<file path="src/rtl/sr_latch_driver_pkg.sv">
// Shared definitions for the SR latch driver.
//   state_t      : FSM states (IDLE/PULSE/GAP/CHECK)
//   CMD_SET/CLR  : legal command encodings; every other value is illegal
//   cmd_is_legal : helper that classifies a command
package sr_drv_pkg;

    typedef enum logic [1:0] {
        ST_IDLE,
        ST_PULSE,
        ST_GAP,
        ST_CHECK
    } state_t;

    localparam logic [1:0] CMD_SET = 2'b01;
    localparam logic [1:0] CMD_CLR = 2'b10;

    function automatic logic cmd_is_legal(input logic [1:0] c);
        return (c == CMD_SET) || (c == CMD_CLR);
    endfunction

endpackage

</file>
<file path="src/rtl/sr_latch_driver_if.sv">
// Bus between the command source / latch and the SR latch driver.
//   cmd_valid, cmd  : command request (master -> driver)
//   cmd_ready       : driver idle and able to accept
//   S_n, R_n        : active-low drive to the NAND latch
//   q_fb            : latch Q readback, asynchronous to clk
//   busy/done/err   : status; done and err are one-cycle pulses
interface sr_latch_driver_if;
    logic       cmd_valid;
    logic [1:0] cmd;
    logic       cmd_ready;
    logic       S_n;
    logic       R_n;
    logic       q_fb;
    logic       busy;
    logic       done;
    logic       err;

    modport master (
        output cmd_valid, cmd, q_fb,
        input  cmd_ready, S_n, R_n, busy, done, err
    );

    modport slave (
        input  cmd_valid, cmd, q_fb,
        output cmd_ready, S_n, R_n, busy, done, err
    );
endinterface

</file>
<file path="src/rtl/sr_latch_driver_sync_2ff.sv">
// Two-flop synchronizer for the asynchronous latch readback.
//   clk, rst : clock and synchronous active-high reset (flops clear to 0)
//   d        : asynchronous input
//   q        : synchronized output, two cycles of latency
module sync_2ff (
    input  logic clk,
    input  logic rst,
    input  logic d,
    output logic q
);
    logic s1_q, s1_d;
    logic s2_q, s2_d;

    always_comb begin
        s1_d = d;
        s2_d = s1_q;
    end

    always_ff @(posedge clk) begin
        if (rst) begin
            s1_q <= 1'b0;
            s2_q <= 1'b0;
        end else begin
            s1_q <= s1_d;
            s2_q <= s2_d;
        end
    end

    assign q = s2_q;
endmodule

</file>
<file path="src/rtl/sr_latch_driver.sv">
// Clocked driver for the active-low S_n/R_n inputs of a NAND SR latch.
// Each accepted SET/CLEAR becomes a PULSE_CYC-long low pulse on one line,
// followed by GAP_CYC cycles with both lines high, then a one-cycle check of
// the synchronized latch Q against the commanded value.
//   clk, rst : clock, synchronous active-high reset
//   bus      : command / latch / status signals (slave side)
module sr_latch_driver
    import sr_drv_pkg::*;
#(
    parameter int unsigned PULSE_CYC = 4,
    parameter int unsigned GAP_CYC   = 2,
    parameter int unsigned CNT_W     = 4
) (
    input  logic              clk,
    input  logic              rst,
    sr_latch_driver_if.slave  bus
);
    localparam int unsigned MAX_LOAD =
        ((PULSE_CYC > GAP_CYC) ? PULSE_CYC : GAP_CYC) - 1;

    if (PULSE_CYC < 1 || GAP_CYC < 2 || MAX_LOAD > (2 ** CNT_W) - 1) begin : g_param_check
        $error("sr_latch_driver: bad PULSE_CYC/GAP_CYC/CNT_W combination");
    end

    state_t             state_q, state_d;
    logic [CNT_W-1:0]   cnt_q, cnt_d;
    logic               exp_q, exp_d;
    logic               s_n_q, s_n_d;
    logic               r_n_q, r_n_d;
    logic               done_q, done_d;
    logic               err_q, err_d;
    logic               ready_q, ready_d;
    logic               q_sync;

    sync_2ff u_sync (
        .clk (clk),
        .rst (rst),
        .d   (bus.q_fb),
        .q   (q_sync)
    );

    always_comb begin
        state_d = state_q;
        cnt_d   = cnt_q;
        exp_d   = exp_q;
        s_n_d   = s_n_q;
        r_n_d   = r_n_q;
        done_d  = 1'b0;
        err_d   = 1'b0;

        unique case (state_q)
            ST_IDLE: begin
                if (bus.cmd_valid && ready_q) begin
                    if (cmd_is_legal(bus.cmd)) begin
                        exp_d   = (bus.cmd == CMD_SET);
                        s_n_d   = (bus.cmd != CMD_SET);
                        r_n_d   = (bus.cmd != CMD_CLR);
                        cnt_d   = CNT_W'(PULSE_CYC - 1);
                        state_d = ST_PULSE;
                    end else begin
                        err_d = 1'b1;
                    end
                end
            end
            ST_PULSE: begin
                if (cnt_q == '0) begin
                    s_n_d   = 1'b1;
                    r_n_d   = 1'b1;
                    cnt_d   = CNT_W'(GAP_CYC - 1);
                    state_d = ST_GAP;
                end else begin
                    cnt_d = cnt_q - CNT_W'(1);
                end
            end
            ST_GAP: begin
                if (cnt_q == '0) begin
                    state_d = ST_CHECK;
                end else begin
                    cnt_d = cnt_q - CNT_W'(1);
                end
            end
            ST_CHECK: begin
                done_d  = 1'b1;
                err_d   = (q_sync != exp_q);
                state_d = ST_IDLE;
            end
            default: begin
                s_n_d   = 1'b1;
                r_n_d   = 1'b1;
                state_d = ST_IDLE;
            end
        endcase

        // Registered so that ready stays low through reset and rises at the
        // first edge after release, and is already high alongside done.
        ready_d = (state_d == ST_IDLE);
    end

    always_ff @(posedge clk) begin
        if (rst) begin
            state_q <= ST_IDLE;
            cnt_q   <= '0;
            exp_q   <= 1'b0;
            s_n_q   <= 1'b1;
            r_n_q   <= 1'b1;
            done_q  <= 1'b0;
            err_q   <= 1'b0;
            ready_q <= 1'b0;
        end else begin
            state_q <= state_d;
            cnt_q   <= cnt_d;
            exp_q   <= exp_d;
            s_n_q   <= s_n_d;
            r_n_q   <= r_n_d;
            done_q  <= done_d;
            err_q   <= err_d;
            ready_q <= ready_d;
        end
    end

    assign bus.S_n       = s_n_q;
    assign bus.R_n       = r_n_q;
    assign bus.done      = done_q;
    assign bus.err       = err_q;
    assign bus.cmd_ready = ready_q;
    assign bus.busy      = (state_q != ST_IDLE);
endmodule

</file>
<file path="src/flat_wrapper.sv">
// flat-port wrapper written by rule: the top's interface ports become plain ports
module sr_latch_driver_flat import sr_drv_pkg::*;
#(
    parameter int unsigned PULSE_CYC = 4,
    parameter int unsigned GAP_CYC   = 2,
    parameter int unsigned CNT_W     = 4
)
  (clk, rst, bus_cmd_valid, bus_cmd, bus_q_fb, bus_cmd_ready, bus_S_n, bus_R_n, bus_busy, bus_done, bus_err);
  sr_latch_driver_if bus_i ();
  input  logic clk;
  input  logic rst;
  input wire logic [$bits(bus_i.cmd_valid)-1:0] bus_cmd_valid;
  input wire logic [$bits(bus_i.cmd)-1:0] bus_cmd;
  input wire logic [$bits(bus_i.q_fb)-1:0] bus_q_fb;
  output wire logic [$bits(bus_i.cmd_ready)-1:0] bus_cmd_ready;
  output wire logic [$bits(bus_i.S_n)-1:0] bus_S_n;
  output wire logic [$bits(bus_i.R_n)-1:0] bus_R_n;
  output wire logic [$bits(bus_i.busy)-1:0] bus_busy;
  output wire logic [$bits(bus_i.done)-1:0] bus_done;
  output wire logic [$bits(bus_i.err)-1:0] bus_err;
  assign bus_i.cmd_valid = bus_cmd_valid;
  assign bus_i.cmd = bus_cmd;
  assign bus_i.q_fb = bus_q_fb;
  assign bus_cmd_ready = bus_i.cmd_ready;
  assign bus_S_n = bus_i.S_n;
  assign bus_R_n = bus_i.R_n;
  assign bus_busy = bus_i.busy;
  assign bus_done = bus_i.done;
  assign bus_err = bus_i.err;
  sr_latch_driver #(.PULSE_CYC(PULSE_CYC), .GAP_CYC(GAP_CYC), .CNT_W(CNT_W)) u_core (.clk(clk), .rst(rst), .bus(bus_i));
endmodule
</file>
<file path="config.mk">
export PLATFORM = ihp-sg13g2
export DESIGN_NAME = sr_latch_driver_flat
export DESIGN_NICKNAME = d
export VERILOG_FILES = /design/src/rtl/sr_latch_driver_pkg.sv /design/src/rtl/sr_latch_driver_if.sv /design/src/rtl/sr_latch_driver_sync_2ff.sv /design/src/rtl/sr_latch_driver.sv /design/src/flat_wrapper.sv
export SDC_FILE = /design/constraint.sdc
export NUM_CORES = 1
export LEC_CHECK = 0
export ABC_AREA = 0
export BUFFER_PORTS_ARGS = -buffer_cell sg13g2_buf_4
export CAP_MARGIN = 10
export CORE_MARGIN = 25
export CORE_UTILIZATION = 30
export DETAILED_ROUTE_END_ITERATION = 10
export PLACE_DENSITY = 0.56
export SYNTH_ARGS = -nofsm -noshare
export SYNTH_HDL_FRONTEND = slang
export SYNTH_SLANG_ARGS = --single-unit
</file>
<file path="constraint.sdc">
create_clock -name clk -period 1.09 [get_ports clk]
set_clock_uncertainty 0.15 [all_clocks]
set_input_delay 0.0545 -clock clk [delete_from_list [all_inputs] [get_ports clk]]
set_output_delay 0.0545 -clock clk [all_outputs]
set_load 0.02 [all_outputs]
</file>
==> flow_summary.yaml, run 1 <==
run_status:
  status: "finished, final reports clean"
pwr:
  power_report.internal_total_mw: 0.8982
  power.density_nw_per_um2: 688.5
  total_leakage_power_nw: 144.8
  net-switching-power_mw: 0.2397
  peakVddDrop_mv: 6.275
  power_frac_seq: 0.671
  switching_share: 0.2106
  clock_power_share: 0.135
  pwr-share-comb: 0.193
setup_path:
  cp.required_ps: 1000
  critical_path.startpoint_type: "register"
  regToRegStartpoint: "u_core.cnt_q[1]"
  crit_path_max_incr_delay_ps: 230
  timing.critical_path.arrival_ps: 950
  critical-path-top-cell-by-count: "sg13g2_a21oi_1"
  timing_worst_setup_path_type: "register to register"
  critical_path.reg2reg.endpoint: "u_core.state_q[0]"
  reg2reg_slack_ps: 50
  path_cells: "nor4_2, buf_2, nor2b_1, a21oi_1, a21oi_1"
  crit_path_end_kind: "register"
  ff2ff_path_depth: 5
  standard_cell_with_the_maximum_stage_delay_on_the_critical_path: "sg13g2_dfrbpq_1"
  critical_path.max_fanout: 4
detailed_routing:
  wirelength_um: 2239
  drt_pass1_iterations: 4
  wl_per_cell_um: 19.99
  drt_drc_violations_left: 0
  route.antenna.remaining_nets: 0
  initialDrtViolationCount: 48
  drt_via_density: 5.170
  dr_total_vias: 579
timing:
  final.min_clock_period_ps: 1041
  finalCritPeriodShare: 0.9554
  max_freq_mhz: 960.2
  slew-limit-headroom: 0.9220
  worst-slew-pin-transition_ps: 195.5
  setup_tns_ps: 0
  slew_violations: 0
  finalSetupViolations: 0
  final_hold_viol_count: 0
  max_fanout_violation_count: 0
  unrepaired_setup_endpoints_after_global_routing: "false"
cts:
  cts_htree_levels: 1
  max-clock-path-buffers: 2
  cts-buffers-inserted: 3
  clk_root_buffer_cell: "sg13g2_buf_2"
  cts_tree: "done"
  tritoncts_sinks: 14
  worst_skew_pair.late_latency_ps: 170
  clkSlewWorstSetupHoldPaths_ps: 80
synthesis:
  synth_area_leader_cell: "sg13g2_dfrbpq_1"
  synth.top_cells.by_area: "sg13g2_dfrbpq_1, sg13g2_a21oi_1, sg13g2_nor2_1"
  yosysMostFrequentCell: "sg13g2_dfrbpq_1"
  synthTopCellsByCount: "sg13g2_dfrbpq_1, sg13g2_nor2_1, sg13g2_a21oi_1"
  synthesized_area_divided_by_synthesized_cell_count_um2: 16.77
  seq_area_frac_synth: 0.5455
  synth_warnings: 1
  synth.distinct_cells: 23
  synth-main-ff-cell: "sg13g2_dfrbpq_1"
  syn-instance-count: 75
  area_fraction_of_the_dominant_cell_type_after_synthesis: 0.5455
  syn-cell-area_um2: 1257
  ys_seq_elements: 14
placed_design:
  hpwl_um: 1708
  number_of_buffers_added_on_ports: 11
  gpl.final_weighted_congestion: 0.5181
cells_and_area:
  area.sequential_um2: 693.1
  n_fill_cell: 240
  fraction_of_final_layout_cells_sized_beyond_drive_strength_1: 0.1964
  finalCoreUtilization: 0.4281
  antenna_cells: 0
  multi_input_area_um2: 546.1
  area_growth_pct: 31.46
  nets: 120
die:
  chipWidth_um: 114.7
  fp-row-count: 16
  floorplan.initialDensity: 0.3257
  die_height_um: 114.7
  core_area_um2: 3861
  io_pins: 12
  nWellTaps: 0
  fp.dieArea_um2: 13170
global_route:
  first_pass_grt_wire_length_um: 3427
  grt_use_total: 0.02457
  first_global_vias: 572
  grt_antenna_before_repair: 0
  pin_count_of_the_biggest_net_entering_global_routing: 8
  grt_overflow_total: 0
run:
  drv.max_cap_violation_count: 0
worst_hold_path:
  worst_hold_path.endpoint: "u_core.exp_q"
  worstHoldPathType: "input pin to register"
  hold_path_depth: 4
  hp-start: "bus_cmd[1]"
## worst max-delay path by stage
stage | start | to | slack (ps) | cells past startpoint
5_1_grt | u_core.cnt_q[1] | u_core.state_q[0] | 0.5 | 5
3_5_place_dp | u_core.state_q[0] | u_core.bus.R_n | 60 | 5
6_report | u_core.cnt_q[1] | u_core.state_q[0] | 50 | 5
4_1_cts | u_core.state_q[1] | u_core.bus.R_n | 30 | 5
2_1_floorplan | u_core.state_q[0] | u_core.cnt_q[2] | 80 | 4
3_3_place_gp | u_core.state_q[0] | u_core.cnt_q[2] | 80 | 4
## final cells by class
| class | count | area share |
|---|---|---|
| Sequential cell | 14 | 0.4193 |
| Tie cell | 14 | 0.06147 |
| Timing Repair Buffer | 22 | 0.1625 |
| Clock buffer | 3 | 0.01647 |
| Inverter | 3 | 0.009879 |
| Multi-Input combinational cell | 56 | 0.3304 |
## through the flow
step / worst slack (ps) / std cells / hold WS, ps / area (um2) / power [mW]
after CTS: 31.11 / 111 / 18.05 / 1631 / 1.136
final: 48.59 / 112 / 31.16 / 1653 / 1.138
after global routing: 0.5249 / 112 / 36.70 / 1653 / 1.190
after global placement: 82.92 / 105 / 59.63 / 1555 / 0.9744
after detailed placement: 64.17 / 105 / 62.34 / 1555 / 0.9770
after floorplan: 79.32 / 88 / -5.372 / 1352 / 0.8945
## registers in the layout (all words and copies together) (netlist names)
signal                flops
u_core.bus.R_n            1
u_core.bus.S_n            1
u_core.bus.cmd_ready      1
u_core.bus.done           1
u_core.bus.err            1
u_core.cnt_q              4
u_core.exp_q              1
u_core.state_q            2
u_core.u_sync.q           1
u_core.u_sync.s1_q        1
## power by group through the flow
stage	Clock, mW	Sequential [mW]	Combinational (mW)
after floorplan	0	0.776	0.119
after global placement	0	0.773	0.202
after detailed placement	0	0.775	0.202
after CTS	0.168	0.758	0.210
after global routing	0.182	0.764	0.244
final	0.154	0.764	0.220
## cell families (layout without fill, tap and decap cells)
group | after synthesis | count (layout) | share of synthesized area
flip-flops | 14 | 14 | 0.5455
AND/OR/NAND/NOR | 37 | 37 | 0.2670
buffers and inverters | 4 | 28 | 0.01876
AO/OA/AOI/OAI | 16 | 16 | 0.1284
XOR/XNOR | 3 | 3 | 0.03463
other | 1 | 14 | 0.005772
## per-layer routing
layer	global-route usage	vias to the layer above	wire, um	share of wire
Metal2	0.05465	239	1109	0.50
Metal4	0	0	36	0.016
Metal5	0	-	0	0
Metal1	-	331	-	-
Metal3	0.04462	9	1093	0.49
## layout by cell type, fill, tap and decap left out
master	Yosys	layout
sg13g2_nand3_1	2	2
sg13g2_o21ai_1	5	5
sg13g2_buf_4	0	11
sg13g2_inv_1	3	3
sg13g2_or2_1	1	1
sg13g2_and2_1	3	3
sg13g2_dlygate4sd3_1	0	3
sg13g2_a22oi_1	1	1
sg13g2_buf_1	1	7
sg13g2_nand4_1	1	1
sg13g2_a21o_1	1	1
sg13g2_a221oi_1	2	2
sg13g2_buf_2	0	4
sg13g2_nor3_2	1	1
sg13g2_nor2b_1	6	6
sg13g2_nand2b_1	3	3
sg13g2_dfrbpq_2	0	4
sg13g2_nor4_2	1	1
sg13g2_a21oi_1	7	6
sg13g2_nand2_1	6	6
sg13g2_nor3_1	3	3
sg13g2_xor2_1	2	2
sg13g2_nor2_1	8	8
sg13g2_tiehi	1	14
sg13g2_a21oi_2	0	1
sg13g2_nor4_1	2	2
sg13g2_dfrbpq_1	14	10
sg13g2_xnor2_1	1	1
## critical path, delay by kind of cell, from the launching register on
family | cells | cell delay, ps
AOI/OAI and AO/OA | 2 | 150
buffers and inverters | 1 | 140
DFF | 1 | 230
and+or+nand+nor | 2 | 260
## repair_timing
| action | 4_1_cts | 5_1_grt |
|---|---|---|
| endpoints found under the hold margin | 5 | 0 |
| setup buffers | 0 | 1 |
| endpoints found under the setup margin | 0 | 5 |
| resized for setup | 0 | 6 |
| hold buffers | 3 | 0 |
Note: power is estimated with default switching activity, not from simulation.
==> inputs of run 2 (changes only) <==
--- a/config.mk
+++ b/config.mk
@@ -12,6 +12,7 @@
 export CORE_UTILIZATION = 30
 export DETAILED_ROUTE_END_ITERATION = 10
 export PLACE_DENSITY = 0.56
+export RECOVER_POWER = 50
 export SYNTH_ARGS = -nofsm -noshare
 export SYNTH_HDL_FRONTEND = slang
 export SYNTH_SLANG_ARGS = --single-unit
==> run 2 against run 1 <==
Effect of this change: non-clock buffer count unchanged; clock power about the same; count of clock-buffer cells in the layout unchanged; final cell count unchanged; hold slack better by 2.4 ps; sequential share of layout area up 1.1 points; flip-flop and latch count unchanged; utilization down 1.1 points; largest cell class unchanged; critical path type unchanged; routed wire length down 0.22%.
==> flow_summary.yaml, run 2 (synthesis gave the netlist of run 1 again) <==
timing:
  finalSetupViolations: 0
  max_fanout_violation_count: 0
  slew_violations: 0
  max_freq_mhz: 960.6
  final.min_clock_period_ps: 1041
  final_hold_viol_count: 0
  setup_tns_ps: 0
  slew-limit-headroom: 0.9240
  finalCritPeriodShare: 0.9550
  unrepaired_setup_endpoints_after_global_routing: "false"
  hold-worst-slack_ps: 33.56
  worst-slew-pin-transition_ps: 190.6
setup_path:
  timing_worst_setup_path_type: "register to register"
  path_cells: "nor4_2, buf_2, nor2b_1, a21oi_1, a21oi_1"
  critical-path-top-cell-by-count: "sg13g2_a21oi_1"
  ff2ff_path_depth: 5
  critical_path.max_fanout: 4
  reg2reg_slack_ps: 50
  crit_path_end_kind: "register"
  standard_cell_with_the_maximum_stage_delay_on_the_critical_path: "sg13g2_dfrbpq_1"
  crit_path_max_incr_delay_ps: 230
  timing.critical_path.arrival_ps: 950
  regToRegStartpoint: "u_core.cnt_q[1]"
  cp.required_ps: 1000
  critical_path.startpoint_type: "register"
  critical_path.reg2reg.endpoint: "u_core.state_q[0]"
cells_and_area:
  largest_register_ffs: 4
  final_cell_count_no_fill: 112
  registers.top_by_ff_count: "u_core.cnt_q"
  biggestRegsByFlops: "u_core.cnt_q (4), u_core.state_q (2)"
  fraction_of_final_layout_cells_sized_beyond_drive_strength_1: 0.1429
  nets: 120
  layout.cells.most_common: "sg13g2_tiehi"
  antenna_cells: 0
  area_growth_pct: 27.99
  mostFrequentLayoutCells: "sg13g2_tiehi, sg13g2_buf_1, sg13g2_dfrbpq_1"
cts:
  cts_htree_levels: 1
  tritoncts_sinks: 14
  cts-buffers-inserted: 3
  clk_root_buffer_cell: "sg13g2_buf_2"
  cts_tree: "done"
  worst_skew_pair.late_latency_ps: 170
  clkSlewWorstSetupHoldPaths_ps: 80
  max-clock-path-buffers: 2
detailed_routing:
  dr_total_vias: 576
  route.antenna.remaining_nets: 0
  drt_pass1_iterations: 4
  initialDrtViolationCount: 51
  wl_per_cell_um: 19.95
  drt_via_density: 5.143
  drt_drc_violations_left: 0
  wirelength_um: 2234
placed_design:
  hpwl_um: 1708
  gpl.final_weighted_congestion: 0.5181
  number_of_buffers_added_on_ports: 11
  placed_cells_incl_taps: 105
run_status:
  status: "finished, final reports clean"
global_route:
  first_global_vias: 572
  grt_overflow_total: 0
  first_pass_grt_wire_length_um: 3427
  grt_use_total: 0.02457
  grt_antenna_before_repair: 0
  pin_count_of_the_biggest_net_entering_global_routing: 8
run:
  drv.max_cap_violation_count: 0
worst_hold_path:
  hold_path_depth: 4
  worstHoldPathType: "input pin to register"
  hp-start: "bus_cmd[1]"
  worst_hold_path.endpoint: "u_core.exp_q"
pwr:
  total_leakage_power_nw: 145.8
  peakVddDrop_mv: 6.275
  power.density_nw_per_um2: 700.8
die:
  chipWidth_um: 114.7
  io_pins: 12
  fp-row-count: 16
  floorplan.initialDensity: 0.3257
  nWellTaps: 0
  core_area_um2: 3861
  fp.dieArea_um2: 13170
  die_height_um: 114.7
-- run 2: worst max-delay path, delay by kind of cell (launching register included) --
kind / cells / cell delay, ps
AO/OA/AOI/OAI: 2 / 150
AND/OR/NAND/NOR: 2 / 260
flip-flops: 1 / 230
buffers and inverters: 1 / 140
-- run 2: worst max-delay path by stage --
stage / startpoint / endpoint / slack, ps
after detailed placement: u_core.state_q[0] / u_core.bus.R_n / 60
after global placement: u_core.state_q[0] / u_core.cnt_q[2] / 80
after global routing: u_core.cnt_q[1] / u_core.state_q[0] / 0.5
final: u_core.cnt_q[1] / u_core.state_q[0] / 50
after floorplan: u_core.state_q[0] / u_core.cnt_q[2] / 80
after CTS: u_core.state_q[1] / u_core.bus.R_n / 30
-- run 2: power by group --
group	switching [mW]	internal, mW
Sequential	0.0267	0.737
Clock	0.0985	0.0555
Combinational	0.114	0.0962
Total	0.239	0.889
-- run 2: stage by stage --
| step | area, um2 | setup WS (ps) | power [mW] | util |
|---|---|---|---|---|
| final | 1609 | 49.01 | 1.128 | 0.4168 |
| after global routing | 1609 | 0.5419 | 1.180 | 0.4168 |
| after CTS | 1631 | 31.11 | 1.136 | 0.4225 |
| after detailed placement | 1555 | 64.17 | 0.9770 | 0.4027 |
| after global placement | 1555 | 82.92 | 0.9744 | 0.4027 |
| after floorplan | 1352 | 79.32 | 0.8945 | - |
-- run 2: area by class of cell --
type                       instances  area, um2
clock buffer                       3      27.22
fill                             246       2252
inverter                           3      16.33
multi-input combinational         56      546.1
sequential                        14      693.1
tie                               14      101.6
timing repair buffer              22      225.0
-- run 2: what timing repair did --
item                                    CTS  global route
hold endpoints to repair                  5             0
hold buffers                              3             0
setup buffers                             0             1
endpoints found under the setup margin    0             5
resized for setup                         0             6
-- run 2: routing by layer --
| layer | wire length [um] | track usage |
|---|---|---|
| Metal2 | 1115 | 0.05465 |
| Metal3 | 1096 | 0.04462 |
| Metal4 | 22 | 0 |
| Metal5 | 0 | 0 |
==> inputs of run 3 (changes only) <==
--- a/config.mk
+++ b/config.mk
@@ -15,4 +15,5 @@
 export RECOVER_POWER = 50
 export SYNTH_ARGS = -nofsm -noshare
 export SYNTH_HDL_FRONTEND = slang
+export SYNTH_HIERARCHICAL = 1
 export SYNTH_SLANG_ARGS = --single-unit
==> run 3 against run 2 <==
Effect of this change: combinational power grew 2%; non-clock buffer count grew 7; via count grew 13%; power shrank 0.16%; sequential power shrank 1%; final cell count grew 8.0%; die area grew 3.2%; global-route usage grew 0.098 points; worst setup slack gained 28 ps; highest routed layer unchanged; hold slack gained 15 ps; largest power group unchanged; cell area grew 7.7%; count of clock-buffer cells in the layout is the same.
==> flow_summary.yaml, run 3 <==
pwr:
  clock_power_share: 0.138
  pwr-share-comb: 0.191
  total_leakage_power_nw: 161.1
  net-switching-power_mw: 0.2312
  power_frac_seq: 0.670
  switching_share: 0.2054
  power.density_nw_per_um2: 649.8
  peakVddDrop_mv: 4.926
  power_report.internal_total_mw: 0.8946
synthesis:
  ys_seq_elements: 14
  seq_area_frac_synth: 0.5157
  synth.top_cells.by_area: "sg13g2_dfrbpq_1, sg13g2_a21oi_1, sg13g2_o21ai_1"
  syn-cell-area_um2: 1330
  synth_warnings: 5
  syn-instance-count: 80
  area_fraction_of_the_dominant_cell_type_after_synthesis: 0.5157
  synth_area_leader_cell: "sg13g2_dfrbpq_1"
  synth.distinct_cells: 23
  synthesized_area_divided_by_synthesized_cell_count_um2: 16.62
  yosysMostFrequentCell: "sg13g2_dfrbpq_1"
  synthTopCellsByCount: "sg13g2_dfrbpq_1, sg13g2_a21oi_1, sg13g2_nor2_1, sg13g2_o21ai_1"
  synth-main-ff-cell: "sg13g2_dfrbpq_1"
die:
  core_area_um2: 4226
  floorplan.initialDensity: 0.3147
  nWellTaps: 0
  fp-row-count: 17
  fp.dieArea_um2: 13590
  chipWidth_um: 116.6
  die_height_um: 116.6
  io_pins: 12
worst_hold_path:
  hold_path_depth: 4
  worstHoldPathType: "input pin to register"
setup_path:
  critical_path.startpoint_type: "register"
  timing.critical_path.arrival_ps: 920
  cp.required_ps: 1000
  timing_worst_setup_path_type: "register to register"
  critical_path.max_fanout: 3
  crit_path_end_kind: "register"
  ff2ff_path_depth: 5
detailed_routing:
  drt_via_density: 5.355
  route.antenna.remaining_nets: 0
  drt_pass1_iterations: 4
  wirelength_um: 2397
  initialDrtViolationCount: 34
  wl_per_cell_um: 19.81
  dr_total_vias: 648
  drt_drc_violations_left: 0
cts:
  cts_htree_levels: 1
  clkSlewWorstSetupHoldPaths_ps: 80
  clk_root_buffer_cell: "sg13g2_buf_2"
  max-clock-path-buffers: 2
  cts-buffers-inserted: 3
  tritoncts_sinks: 14
  worst_skew_pair.late_latency_ps: 180
  cts_tree: "done"
cells_and_area:
  registers.top_by_ff_count: "u_core/cnt_q"
  nets: 129
  biggestRegsByFlops: "u_core/cnt_q (4), u_core/state_q (2)"
  area_growth_pct: 30.29
  antenna_cells: 0
  largest_register_ffs: 4
  layout.cells.most_common: "sg13g2_buf_1"
  mostFrequentLayoutCells: "sg13g2_buf_1, sg13g2_tiehi, sg13g2_a21oi_1"
  fraction_of_final_layout_cells_sized_beyond_drive_strength_1: 0.1736
  final_cell_count_no_fill: 121
  final_area_um2: 1733
timing:
  max_freq_mhz: 986.9
  finalSetupViolations: 0
  finalCritPeriodShare: 0.9296
  worst-slew-pin-transition_ps: 229.8
  final_hold_viol_count: 0
  unrepaired_setup_endpoints_after_global_routing: "true"
  max_fanout_violation_count: 0
  hold-worst-slack_ps: 48.87
  slew_violations: 0
  slew-limit-headroom: 0.9084
  final.min_clock_period_ps: 1013
placed_design:
  placed_cells_incl_taps: 110
  gpl.final_weighted_congestion: 0.4819
  placed_cell_area_um2: 1629
  number_of_buffers_added_on_ports: 11
  hpwl_um: 1879
run:
  drv.max_cap_violation_count: 0
global_route:
  grt_antenna_before_repair: 0
  pin_count_of_the_biggest_net_entering_global_routing: 9
  grt_overflow_total: 0
  first_global_vias: 689
  grt_use_total: 0.02555
  first_pass_grt_wire_length_um: 3866
run_status:
  status: "finished, final reports clean"
-- run 3: changes by cell type in the layout (fill, tap and decap cells not counted), sizes merged, moves of 2 or more --
cell | before | now
o21ai | 5 | 7
nand3b | 0 | 2
and2 | 3 | 0
buf | 22 | 27
nand3 | 2 | 0
a21oi | 7 | 10
and3 | 0 | 2
-- run 3: cell families after synthesis --
family          count (synthesis)  share of synthesized area
simple gates                   36                     0.2551
compound gates                 20                     0.1460
flops                          14                     0.5157
buf+inv                         5                    0.03547
xor+xnor                        2                    0.02183
other cells                     2                    0.01091
mux                             1                    0.01501
-- run 3: final timing paths --
kind                            from           endpoint  slack [ps]
hold reg to reg   u_core/u_sync/s1_q    u_core/u_sync/q         120
hold / removal            bus_cmd[1]       u_core/exp_q          50
setup / recovery     u_core/cnt_q[3]  u_core/state_q[0]          80
setup reg to reg     u_core/cnt_q[3]  u_core/state_q[0]          80
-- run 3: layer usage --
layer	track usage	wire length, um	vias to the layer above
Metal3	0.04455	1114	9
Metal2	0.05916	1234	278
Metal5	0	0	-
Metal1	-	-	361
Metal4	0	48	0
-- run 3: critical path: stages (launching register included) --
cell,delay [ps]
sg13g2_dfrbpq_2,220
sg13g2_nor4_2,170
sg13g2_buf_2,130
sg13g2_buf_2,80
sg13g2_a221oi_1,70
sg13g2_nor2_1,70
-- run 3: repair_timing --
item,4_1_cts,5_1_grt
hold buffers,4,0
gates resized for setup,0,8
pin swaps,1,4
endpoints found under the hold margin,9,0
setup buffers,1,3
endpoints found under the setup margin,1,6
-- run 3: area by class of cell --
cell class | count | area [um2]
Fill cell | 276 | 2493
Sequential cell | 14 | 696.7
Multi-Input combinational cell | 59 | 586.1
Timing Repair Buffer | 29 | 310.3
Tie cell | 14 | 101.6
Clock buffer | 3 | 27.22
Inverter | 2 | 10.89
-- run 3: per-stage QoR --
step           utilization  setup TNS [ps]  setup slack, ps  power (mW)
2_1_floorplan            -               0            62.66      0.8887
3_3_place_gp        0.3856               0            54.34      0.9682
3_5_place_dp        0.3856               0            22.43      0.9683
4_1_cts             0.4096               0            26.56       1.133
5_1_grt             0.4100          -29.96           -16.14       1.184
6_report            0.4100               0            76.72       1.126
-- run 3: power groups by stage --
stage / clock (mW) / combinational, mW / sequential, mW
finish: 0.156 / 0.215 / 0.755
global route: 0.184 / 0.243 / 0.756
CTS: 0.165 / 0.218 / 0.749
detailed placement: 0 / 0.203 / 0.765
global placement: 0 / 0.204 / 0.765
floorplan: 0 / 0.123 / 0.765
